==> src/rtl/encoder_8to3_seq.sv <==
// rtl/encoder_8to3_seq.sv - sequential 8-to-3 priority encoder streaming set-bit indices, optional ENC_POPCOUNT_EN remaining-count output
module encoder_8to3_seq (
  input  logic       CLK,
  input  logic       RST,
  input  logic       EN,
  input  logic       LOAD,
  input  logic [7:0] D,
  input  logic       READY,
  output logic [2:0] Y,
  output logic       VALID,
  output logic       BUSY,
  output logic       DONE,
  output logic       NONE
`ifdef ENC_POPCOUNT_EN
  ,
  output logic [3:0] CNT
`endif
);

  typedef enum logic {
    ST_IDLE = 1'b0,
    ST_EMIT = 1'b1
  } state_t;

  state_t     state_q, state_d;
  logic [7:0] pend_q, pend_d;
  logic [2:0] y_q, y_d;
  logic       valid_q, valid_d;
  logic       busy_q, busy_d;
  logic       done_q, done_d;
  logic       none_q, none_d;
  logic [7:0] pend_cleared;

`ifdef ENC_POPCOUNT_EN
  logic [3:0] cnt_q, cnt_d;

  function automatic logic [3:0] popcount8(input logic [7:0] v);
    logic [3:0] n;
    n = 4'd0;
    for (int i = 0; i < 8; i++) begin
      n = n + {3'b000, v[i]};
    end
    return n;
  endfunction
`endif

  // Index of the most-significant set bit; 0 for an all-zero vector.
  function automatic logic [2:0] msb_index(input logic [7:0] v);
    logic [2:0] idx;
    idx = 3'd0;
    for (int i = 0; i < 8; i++) begin
      if (v[i]) begin
        idx = 3'(i);
      end
    end
    return idx;
  endfunction

  // Pending vector with the bit currently presented on Y removed.
  assign pend_cleared = pend_q & ~(8'b0000_0001 << y_q);

  // Next-state and registered-output decode; EN gating lives in the state register.
  always_comb begin
    state_d = state_q;
    pend_d  = pend_q;
    y_d     = y_q;
    valid_d = valid_q;
    busy_d  = busy_q;
    done_d  = 1'b0;
    none_d  = 1'b0;
`ifdef ENC_POPCOUNT_EN
    cnt_d   = cnt_q;
`endif
    case (state_q)
      ST_IDLE: begin
        valid_d = 1'b0;
        busy_d  = 1'b0;
        if (LOAD) begin
          if (D != 8'h00) begin
            state_d = ST_EMIT;
            pend_d  = D;
            y_d     = msb_index(D);
            valid_d = 1'b1;
            busy_d  = 1'b1;
`ifdef ENC_POPCOUNT_EN
            cnt_d   = popcount8(D);
`endif
          end else begin
            none_d = 1'b1;
          end
        end
      end
      ST_EMIT: begin
        valid_d = 1'b1;
        busy_d  = 1'b1;
        if (READY) begin
          pend_d = pend_cleared;
`ifdef ENC_POPCOUNT_EN
          cnt_d  = cnt_q - 4'd1;
`endif
          if (pend_cleared == 8'h00) begin
            state_d = ST_IDLE;
            y_d     = 3'd0;
            valid_d = 1'b0;
            busy_d  = 1'b0;
            done_d  = 1'b1;
          end else begin
            y_d = msb_index(pend_cleared);
          end
        end
      end
      default: begin
        state_d = ST_IDLE;
        pend_d  = 8'h00;
        y_d     = 3'd0;
        valid_d = 1'b0;
        busy_d  = 1'b0;
      end
    endcase
  end

  // State and output registers; everything freezes while EN is low, pulses included.
  always_ff @(posedge CLK or posedge RST) begin
    if (RST) begin
      state_q <= ST_IDLE;
      pend_q  <= 8'h00;
      y_q     <= 3'd0;
      valid_q <= 1'b0;
      busy_q  <= 1'b0;
      done_q  <= 1'b0;
      none_q  <= 1'b0;
`ifdef ENC_POPCOUNT_EN
      cnt_q   <= 4'd0;
`endif
    end else if (EN) begin
      state_q <= state_d;
      pend_q  <= pend_d;
      y_q     <= y_d;
      valid_q <= valid_d;
      busy_q  <= busy_d;
      done_q  <= done_d;
      none_q  <= none_d;
`ifdef ENC_POPCOUNT_EN
      cnt_q   <= cnt_d;
`endif
    end
  end

  assign Y     = y_q;
  assign VALID = valid_q;
  assign BUSY  = busy_q;
  assign DONE  = done_q;
  assign NONE  = none_q;
`ifdef ENC_POPCOUNT_EN
  assign CNT   = cnt_q;
`endif

endmodule

==> config.mk <==
export PLATFORM = asap7
export DESIGN_NAME = encoder_8to3_seq
export DESIGN_NICKNAME = d
export VERILOG_FILES = /design/src/rtl/encoder_8to3_seq.sv
export SDC_FILE = /design/constraint.sdc
export NUM_CORES = 1
export LEC_CHECK = 0
export ABC_CLOCK_PERIOD_IN_PS = 255
export BUFFER_PORTS_ARGS = -buffer_cell BUFx2_ASAP7_75t_R
export CAP_MARGIN = 25
export CORE_ASPECT_RATIO = 1.4
export CORE_UTILIZATION = 56
export CORNER = BC
export DETAILED_ROUTE_END_ITERATION = 7
export HOLD_SLACK_MARGIN = 5.0
export PLACE_DENSITY = 0.8
export SYNTH_ARGS = -nofsm -noshare
export SYNTH_HDL_FRONTEND = slang
export SYNTH_SLANG_ARGS = --single-unit
==> constraint.sdc <==
# times in ps, capacitances in fF
create_clock -name CLK -period 255 [get_ports CLK]
set_input_delay 0 -clock CLK [delete_from_list [all_inputs] [get_ports CLK]]
set_output_delay 0 -clock CLK [all_outputs]
set_load 0.5 [all_outputs]
-- Yosys cells after proc, flatten, opt, wreduce, memory -nomap -nowiden
Index checks and enable logic that the tools add are counted.
- register bits: 14
- bits of input ports: 13
- output and inout port bits: 7
- logic and storage cells: 49
- eq/ne operators: 3
- shift-type cells: 1
- multiplexer cells: 34
- bitwise operators: 3
- reduce and logical (&&, ||, !) cells: 3
- operator list (cell ; count):
    3-bit two-way mux ; 16
    8-bit two-way mux ; 3
    8-bit case mux with 2 select lines ; 1
    1-bit two-way mux ; 12
    8-bit AND ; 1
    8-bit zero test ; 1
    8-bit inverter ; 1
    8-bit nonzero test ; 1
    1-bit by 3-bit left shift with 8-bit output, first input constant ; 1
    2-bit != test, second input constant ; 3
    3-bit case mux with 2 select lines ; 1
    4-bit AND reduction ; 1
    1-bit case mux with 2 select lines ; 1
    1-bit inverter ; 1

-- Longest topological paths before layout
Gate-level depths: netlist (run 1).
- word-level depth: 13
- mapped depth: 8
- depth with buffers taken out: 5

-- Worst setup path after synthesis (run 1)
No wires, ideal clock.
- path type: register -> register
- start point: register BUSY (netlist name)
- end point: register pend_q[0]
- library setup time: 14.8 ps
- arrival: 173.0 ps
- required time: 240.2 ps
- setup slack: 67.1 ps
- cell stages (with the launch flop): 9
- buffers on the path: 3
- clock period less this slack: 187.9 ps
- cell sequence: DFFASRHQNx1 -> BUFx6f -> INVx2 -> OR3x1 -> OA211x2 -> BUFx6f -> BUFx12f -> OAI21x1 -> AO32x2
- RTL lines (item ; RTL line ; source):
    end signal, assigned ; 137 ; pend_q <= pend_d;
    end, declared ; 26 ; logic [7:0] pend_q, pend_d;

==> results of run 1 <==
layout by cell type, fill, tap and decap left out, types with 2 or more instances in the layout:
cell type	Yosys	routed
AND2x2	8	8
AND3x1	5	5
AO21x1	18	18
AO22x1	2	2
AO31x2	2	2
AO32x1	3	3
AOI21x1	8	8
BUFx2	3	44
BUFx3	0	2
DFFASRHQNx1	14	14
INVx1	17	17
INVx2	2	2
NAND2x1	3	3
NOR2x1	3	3
OA211x2	4	4
OA21x2	3	3
OAI21x1	3	3
OAI22x1	3	3
OR2x2	4	4
TIEHIx1	1	14
logic make-up (layout without fill, tap and decap cells):
family	Yosys count	count (layout)	share of synthesized area [%]
AOI/OAI and AO/OA	50	50	37.0
buffers and inverters	27	66	11.8
DFF	14	14	33.7
other	1	14	0.278
and+or+nand+nor	29	29	17.2
layer usage:
metal	vias to the layer above	routed length, um	global-route usage, %
M5	0	9	2.60
M7	-	0	0
M1	512	-	-
M4	12	29	2.05
M2	680	113	15.7
M6	0	0	0
M3	92	176	17.0
power by group through the flow:
stage / clock (uW) / combinational [uW] / sequential [uW]
after global routing: 63.6 / 316 / 189
after CTS: 61.2 / 304 / 184
after global placement: 0 / 293 / 185
after floorplan: 0 / 292 / 155
final: 61.4 / 305 / 185
after detailed placement: 0 / 294 / 187
registers in the layout, indices dropped and copies added, names as in the netlist:
register  count
DONE          1
NONE          1
pend_q        8
BUSY          1
Y             3
area by class of cell:
class,instances,area [sq um]
multi-input cells,79,8.54
fillers,129,6.14
clock buffers,4,0.394
inverters,19,0.860
repair buffers,43,3.16
tie cells,14,0.612
flip-flops and latches,14,5.31
well taps,44,1.28
through the flow:
| stage | instance area, sq um | utilization, % | setup slack (ps) |
|---|---|---|---|
| finish | 20.2 | 76.7 | 23.5 |
| global placement | 18.2 | 69.1 | 40.9 |
| CTS | 20.2 | 76.7 | 26.1 |
| floorplan | 16.3 | - | 67.1 |
| global route | 20.2 | 76.7 | 17.9 |
| detailed placement | 18.2 | 69.1 | 36.9 |
critical path, delay by kind of cell, from the launching register on:
kind | cells | cell delay (ps)
AOI/OAI and AO/OA | 2 | 57
DFF | 1 | 66
buffers and inverters | 2 | 35
and+or+nand+nor | 2 | 59
final timing paths:
check	slack (ps)	cells past startpoint	start	endpoint
max in group asynchronous	230	4	RST	pend_q[5]$_DFFE_PP0P_
hold / removal	6	4	EN	NONE$_DFFE_PP0P_
setup / recovery	24	6	BUSY$_DFFE_PP0P_	BUSY$_DFFE_PP0P_
setup reg to reg	24	6	BUSY$_DFFE_PP0P_	BUSY$_DFFE_PP0P_
min in group asynchronous	8	4	RST	pend_q[0]$_DFFE_PP0P_
hold reg to reg	47	2	DONE$_DFFE_PP0P_	DONE$_DFFE_PP0P_
repair_timing:
action,4_1_cts,5_1_grt
hold buffers,22,0
hold endpoints to repair,25,0
gates resized for setup,0,0
setup buffers,0,0
==> reports/metrics.cfg, run 1 <==
[outcome]
status=finished, final reports clean

[clock_network]
cts_root_buf=BUFx2
clk_pin_slew_ps=20
clk_latency_ps=31
cts_tree=done
htree_levels=1
clkSinkCount=14
cts.path.max_buffers=2
cts_buffers=3

[pwr]
p_seq_share_pct=33.5
max-vdd-ir-drop_uv=11300
p_per_area_mw_per_mm2=27400
swShare_pct=42.0
p_switching_uw=232
leakage_uw=0.00975
power_uw=552
p_int_uw=320
combPwrFrac_pct=55.4
clkPwrFrac_pct=11.1

[synthesis]
ys_ff_latch=14
synth_area_per_cell_sq_um=0.130
synth_top_area_cell=DFFASRHQNx1
synth_top_area_share_pct=33.7
synthArstFlopShare_pct=100
synth_common_cells=18 x AO21x1, 17 x INVx1, 14 x DFFASRHQNx1
synth_cells=121
synthFlopType=DFFASRHQNx1
yosys.cell_types.count=32
yosysMostFrequentCell=AO21x1
ys_top_cells_by_area=DFFASRHQNx1 34%, AO21x1 10%, AOI21x1 5.9%
seq_area_frac_synth_pct=33.7
synth_area_sq_um=15.8
synth_warnings=1

[layout]
area_delta_synth_final_pct=27.9
drive_above_1_share_pct=42.2
antennaDiodeCount=0
layout.nets=187
final_cells=217

[flow_run]
max-cap-violations=0

[setup_path]
path_cells=INVx2 > OR3x1 > OA211x2 > AND5x1 > AOI211x1 > BUFx2
crit_slowest_cell=DFFASRHQNx1
worst_path_largest_cell_delay_ps=66
crit_type=flop to flop
cp.required_ps=276
arrival_ps=252
cp_max_fo=17
endpoint_kind=flop
startpoint_type=flop

[route]
drt-pass1-iter-count=4
avgRoutedWirePerCell_um=1.52
ant_nets=0
vias=1296
wl_um=329
via_per_inst=5.97
route.detailed.drc=0
drt_iter0_markers=17

[floorplanning]
die_w_um=6.48
die_area_sq_um=53.7
ios=20
core-area_sq_um=26.3
rows=22
start_util_pct=59.9
die_h_um=8.28

[placed_design]
dpl.hpwl_um=253
numPortBuffers=19
gp_congestion=0.529
dpl.cell_count=191

[grt]
grt_pass1_vias=1180
grt_usage_pct=7.73
overflow=0
grt_pass1_wl_um=524
grt_start_max_net_pins=18

[sta]
whs_ps=6.36
min_period_ps=231
fin_setup_tns_ps=0
max_freq_ghz=4.32
hold_viol_final=0
slew_violations=0
rsz0062_at_grt=false
worst_slew_pin_slew_ps=85.3
clock_skew_ps=1.96
min_period_over_period_pct=90.8
slew_headroom_pct=73.3
finalSetupViolCount=0

[hold_path]
hold_class=input port to flop

Power figures use the tool's default switching activity.
==> inputs of run 2 (changes only) <==
Settings changed: CORE_UTILIZATION 56 to 40, PLACE_DENSITY 0.8 to not set.
==> run 2 against run 1 <==
Cell area increased by 1.4%. Clock skew increased by 0.23 ps. Setup slack improved by 23 ps. Fmax increased by 11%. First-iteration DRC count increased by 65%. Clock-buffer cell count unchanged. Utilization decreased by 23 points. Combinational power increased by 2%. Hold slack got worse by 0.49 ps. Critical path depth unchanged. Die area increased by 28%. Critical path type unchanged. Critical endpoint unchanged. Highest routed layer unchanged.
==> reports/metrics.cfg, run 2 (synthesis gave the netlist of run 1 again) <==
[setup_path]
endpoint_kind=flop
path_cells=INVx2 > OR3x1 > OA211x2 > AND5x1 > AOI211x1 > BUFx2
startpoint_type=flop
cp_top_family=compound AO/OA/AOI/OAI gates
worst_path_largest_cell_delay_ps=51
cp.required_ps=276
crit_slowest_cell=DFFASRHQNx1
crit_type=flop to flop
arrival_ps=230
critPathBufInv=2
cp_max_fo=17
r2r_slack_ps=46

[sta]
whs_ps=5.86
slew_headroom_pct=72.9
rsz0062_at_grt=false
finalSetupViolCount=0
max_freq_ghz=4.79
hold_viol_final=0
setup_ws_ps=46.4
worst_slew_pin_slew_ps=86.8
min_period_over_period_pct=81.8
fin_setup_tns_ps=0
slew_violations=0
clock_skew_ps=2.19
min_period_ps=209

[pwr]
max-vdd-ir-drop_uv=6930
leakage_uw=0.00975
p_per_area_mw_per_mm2=27000

[clock_network]
cts_root_buf=BUFx2
cts_buffers=3
cts.path.max_buffers=2
hold_buffers=22
clkSinkCount=14
clk_latency_ps=32
cts_setup_buffers=0
cts_tree=done
clk_pin_slew_ps=20
htree_levels=1
cts-resized-gates=0

[grt]
grt_pass1_vias=1243
grt_start_max_net_pins=18
grt_usage_pct=6.51
overflow=0
grt_pass1_wl_um=555

[placed_design]
dpl.hpwl_um=266
dpl.cell_count=201
placed_area_sq_um=18.5
numPortBuffers=19
gp_congestion=0.524
pre_cts_ws_ps=59.6

[flow_run]
max-cap-violations=0

[floorplanning]
start_util_pct=41.3
die_h_um=9.43
ios=20
rows=27
core-area_sq_um=38.2
die_w_um=7.31
die_area_sq_um=68.9

[hold_path]
hold_class=input port to flop

[layout]
fillers=214
top_register=pend_q
final_cells=227
area_delta_synth_final_pct=29.8
drive_above_1_share_pct=42.2
layout.nets=187
final_cell_mix=44 x BUFx2, 18 x AO21x1, 17 x INVx1
largest_reg_flops=8
antennaDiodeCount=0
fin_area_sq_um=20.5
layout_commonest_cell=BUFx2

[outcome]
status=finished, final reports clean

[route]
drt_iter0_markers=28
ant_nets=0
route.detailed.drc=0
avgRoutedWirePerCell_um=1.50
drt-pass1-iter-count=4
wl_um=341
via_per_inst=5.68
vias=1290

==> run 2: path summary, 6_finish.rpt <==
path                                  start                    end  cells past startpoint
min                                    D[1]  pend_q[1]$_DFFE_PP0P_                      4
min reg2reg                NONE$_DFFE_PP0P_       NONE$_DFFE_PP0P_                      2
min in group asynchronous               RST       NONE$_DFFE_PP0P_                      4
max in group asynchronous               RST  pend_q[2]$_DFFE_PP0P_                      4
max reg2reg                BUSY$_DFFE_PP0P_       BUSY$_DFFE_PP0P_                      6
max                        BUSY$_DFFE_PP0P_       BUSY$_DFFE_PP0P_                      6
==> run 2: worst min-delay path: cells and delay by family <==
family	cells	cell delay [ps]
buffers and inverters	3	37
AOI/OAI and AO/OA	1	14
==> run 2: report_power, final <==
| group | switching (uW) | internal (uW) |
|---|---|---|
| registers | 53.8 | 123 |
| clock network | 28.9 | 33.5 |
| logic | 149 | 163 |
==> run 2: layer usage <==
| metal | vias to the layer above | share of wire (%) | wire length [um] | GRT usage (%) |
|---|---|---|---|---|
| M7 | - | 0 | 0 | 0 |
| M6 | 0 | 0 | 0 | 0 |
| M5 | 0 | 5.9 | 20 | 3.29 |
| M4 | 23 | 5.0 | 17 | 1.64 |
| M3 | 56 | 55 | 188 | 14.4 |
| M2 | 699 | 34 | 115 | 11.9 |
| M1 | 512 | - | - | - |
==> run 2: stage by stage <==
step / power (uW) / utilization (%)
3_3_place_gp: 482 / 48.3
5_1_grt: 569 / 53.6
4_1_cts: 551 / 53.6
6_report: 551 / 53.6
3_5_place_dp: 481 / 48.3
2_1_floorplan: 447 / -
==> run 2: final cells by class <==
type	instances	area, sq um	area share [%]
clock buffers	4	0.394	1.92
inverters	19	0.860	4.21
multi-input cells	79	8.54	41.8
flip-flops and latches	14	5.31	25.9
well taps	54	1.57	7.70
tie cells	14	0.612	2.99
repair buffers	43	3.16	15.5
==> inputs of run 3 (changes only) <==
Settings changed: ABC_CLOCK_PERIOD_IN_PS 255 to 179.
Clock period 255 ps to 179 ps, I/O delays scaled along.
==> run 3 against run 2 <==
The flow now finishes with violations (negative setup slack). Register-to-register slack worse by 49 ps. Hold slack improved by 0.35 ps. Fmax is 15% higher. Cell area up 12%. Clock skew is 0.27 ps lower. Final cell count grew 10%. Power grew 62%. Combinational power up 93%. Via count up 7.4%. Die area unchanged. Clock power decreased by 5.0%. Critical path type unchanged. Critical endpoint is now pend_q[2]$_DFFE_PP0P_.
==> reports/metrics.cfg, run 3 (synthesis gave the netlist of run 1 again) <==
[outcome]
status=finished, violations left
violations=negative setup slack

[clock_network]
cts.path.max_buffers=2
cts_tree=done
clk_pin_slew_ps=18
clk_latency_ps=31
clkSinkCount=14
cts_root_buf=BUFx2
htree_levels=1
cts_buffers=3

[floorplanning]
die_h_um=9.43
ios=20
core-area_sq_um=38.2
rows=27
start_util_pct=41.3
die_area_sq_um=68.9
die_w_um=7.31

[sta]
clock_skew_ps=1.93
hold_viol_final=0
slew_violations=0
rsz0062_at_grt=true
fin_setup_tns_ps=-10.9
worst_slew_pin_slew_ps=87.4
max_freq_ghz=5.52
finalSetupViolCount=7
slew_headroom_pct=72.7
min_period_ps=181
setup_ws_ps=-2.22
min_period_over_period_pct=101

[route]
vias=1386
drt_iter0_markers=25
via_per_inst=5.54
wl_um=363
route.detailed.drc=0
avgRoutedWirePerCell_um=1.45
ant_nets=0
drt-pass1-iter-count=4

[placed_design]
dpl.cell_count=219
gp_congestion=0.554
numPortBuffers=19
dpl.hpwl_um=278

[layout]
multi_input_area_sq_um=8.97
final_cell_mix=42 x BUFx2, 23 x BUFx3, 18 x AO21x1
ff_latch_area_sq_um=5.31
final_util_pct=60.1
top_register=pend_q
final_cells=250
area_delta_synth_final_pct=45.7
layout_commonest_cell=BUFx2
largest_reg_flops=8
layout.nets=211
drive_above_1_share_pct=50.5
fillers=227
antennaDiodeCount=0

[pwr]
p_int_uw=534
p_per_area_mw_per_mm2=38900
p_switching_uw=358
combPwrFrac_pct=67.6
power_uw=892
leakage_uw=0.0121
p_seq_share_pct=25.8
clkPwrFrac_pct=6.6
max-vdd-ir-drop_uv=14500
swShare_pct=40.2

[flow_run]
max-cap-violations=0

[grt]
grt_pass1_vias=1404
grt_usage_pct=7.07
grt_pass1_wl_um=613
overflow=0
grt_start_max_net_pins=15

[setup_path]
endpoint_kind=flop
arrival_ps=199
startpoint_type=flop
cp_max_fo=5
r2r-start=BUSY$_DFFE_PP0P_
crit_type=flop to flop
critPathLaunch=BUSY$_DFFE_PP0P_
cp.required_ps=197

[hold_path]
hold_class=input port to flop
min_from=LOAD

==> run 3: cell types whose count changed in the layout (fill, tap and decap cells not counted), moves of 2 or more <==
| cell | delta |
|---|---|
| BUFx3 | +21 |
| BUFx2 | -2 |
| BUFx4f | +2 |
| BUFx6f | +2 |
==> run 3: what timing repair did <==
action / CTS / global route
endpoints found under the setup margin: 8 / 12
gates resized for setup: 3 / 2
endpoints found under the hold margin: 25 / 0
hold buffers: 21 / 0
gates cloned: 1 / 0
pin swaps: 5 / 6
setup buffers: 5 / 2
==> run 3: worst paths after layout <==
check,slack (ps),cells after the start,end
max,-2,7,pend_q[2]$_DFFE_PP0P_
min,6,4,NONE$_DFFE_PP0P_
max reg2reg,-2,7,pend_q[2]$_DFFE_PP0P_
min reg2reg,47,2,DONE$_DFFE_PP0P_
max in group asynchronous,152,4,pend_q[2]$_DFFE_PP0P_
min in group asynchronous,10,4,Y[2]$_DFFE_PP0P_
==> run 3: power groups by stage <==
stage | combinational, uW | sequential [uW] | clock, uW
floorplan | 419 | 221 | 0
global placement | 537 | 231 | 0
detailed placement | 539 | 233 | 0
CTS | 592 | 230 | 60.9
global route | 628 | 234 | 64.2
finish | 603 | 230 | 59.2
==> run 3: metal layers <==
metal  wire (um)  global-route usage (%)
M2           118                    13.9
M3           209                    16.3
M4            24                    1.64
M5            11                    1.83
M6             0                       0
M7             0                       0
==> run 3: stage by stage <==
step | hold slack [ps] | setup WS (ps) | cell area (sq um)
2_1_floorplan | 2.92 | -5.71 | 16.4
3_3_place_gp | 17.6 | -5.32 | 20.2
3_5_place_dp | 18.0 | -7.85 | 20.2
4_1_cts | 5.99 | -1.11 | 22.8
5_1_grt | 5.44 | -7.81 | 23.0
6_report | 6.21 | -2.22 | 23.0
==> run 3: worst max-delay path: stages (launching register included) <==
cell and delay, ps:
DFFASRHQNx1 46, BUFx3 19, INVx5 5, OR3x1 23, OA211x2 31, BUFx4f 19
AOI21x1 9, AO21x1 13
==> run 3: area by class of cell <==
type	count	share of cell area (%)
clock buffer	3	0.952
inverter	19	3.94
multi-input combinational	80	39.0
sequential	14	23.1
tap	54	6.86
tie	14	2.67
timing repair buffer	66	23.4
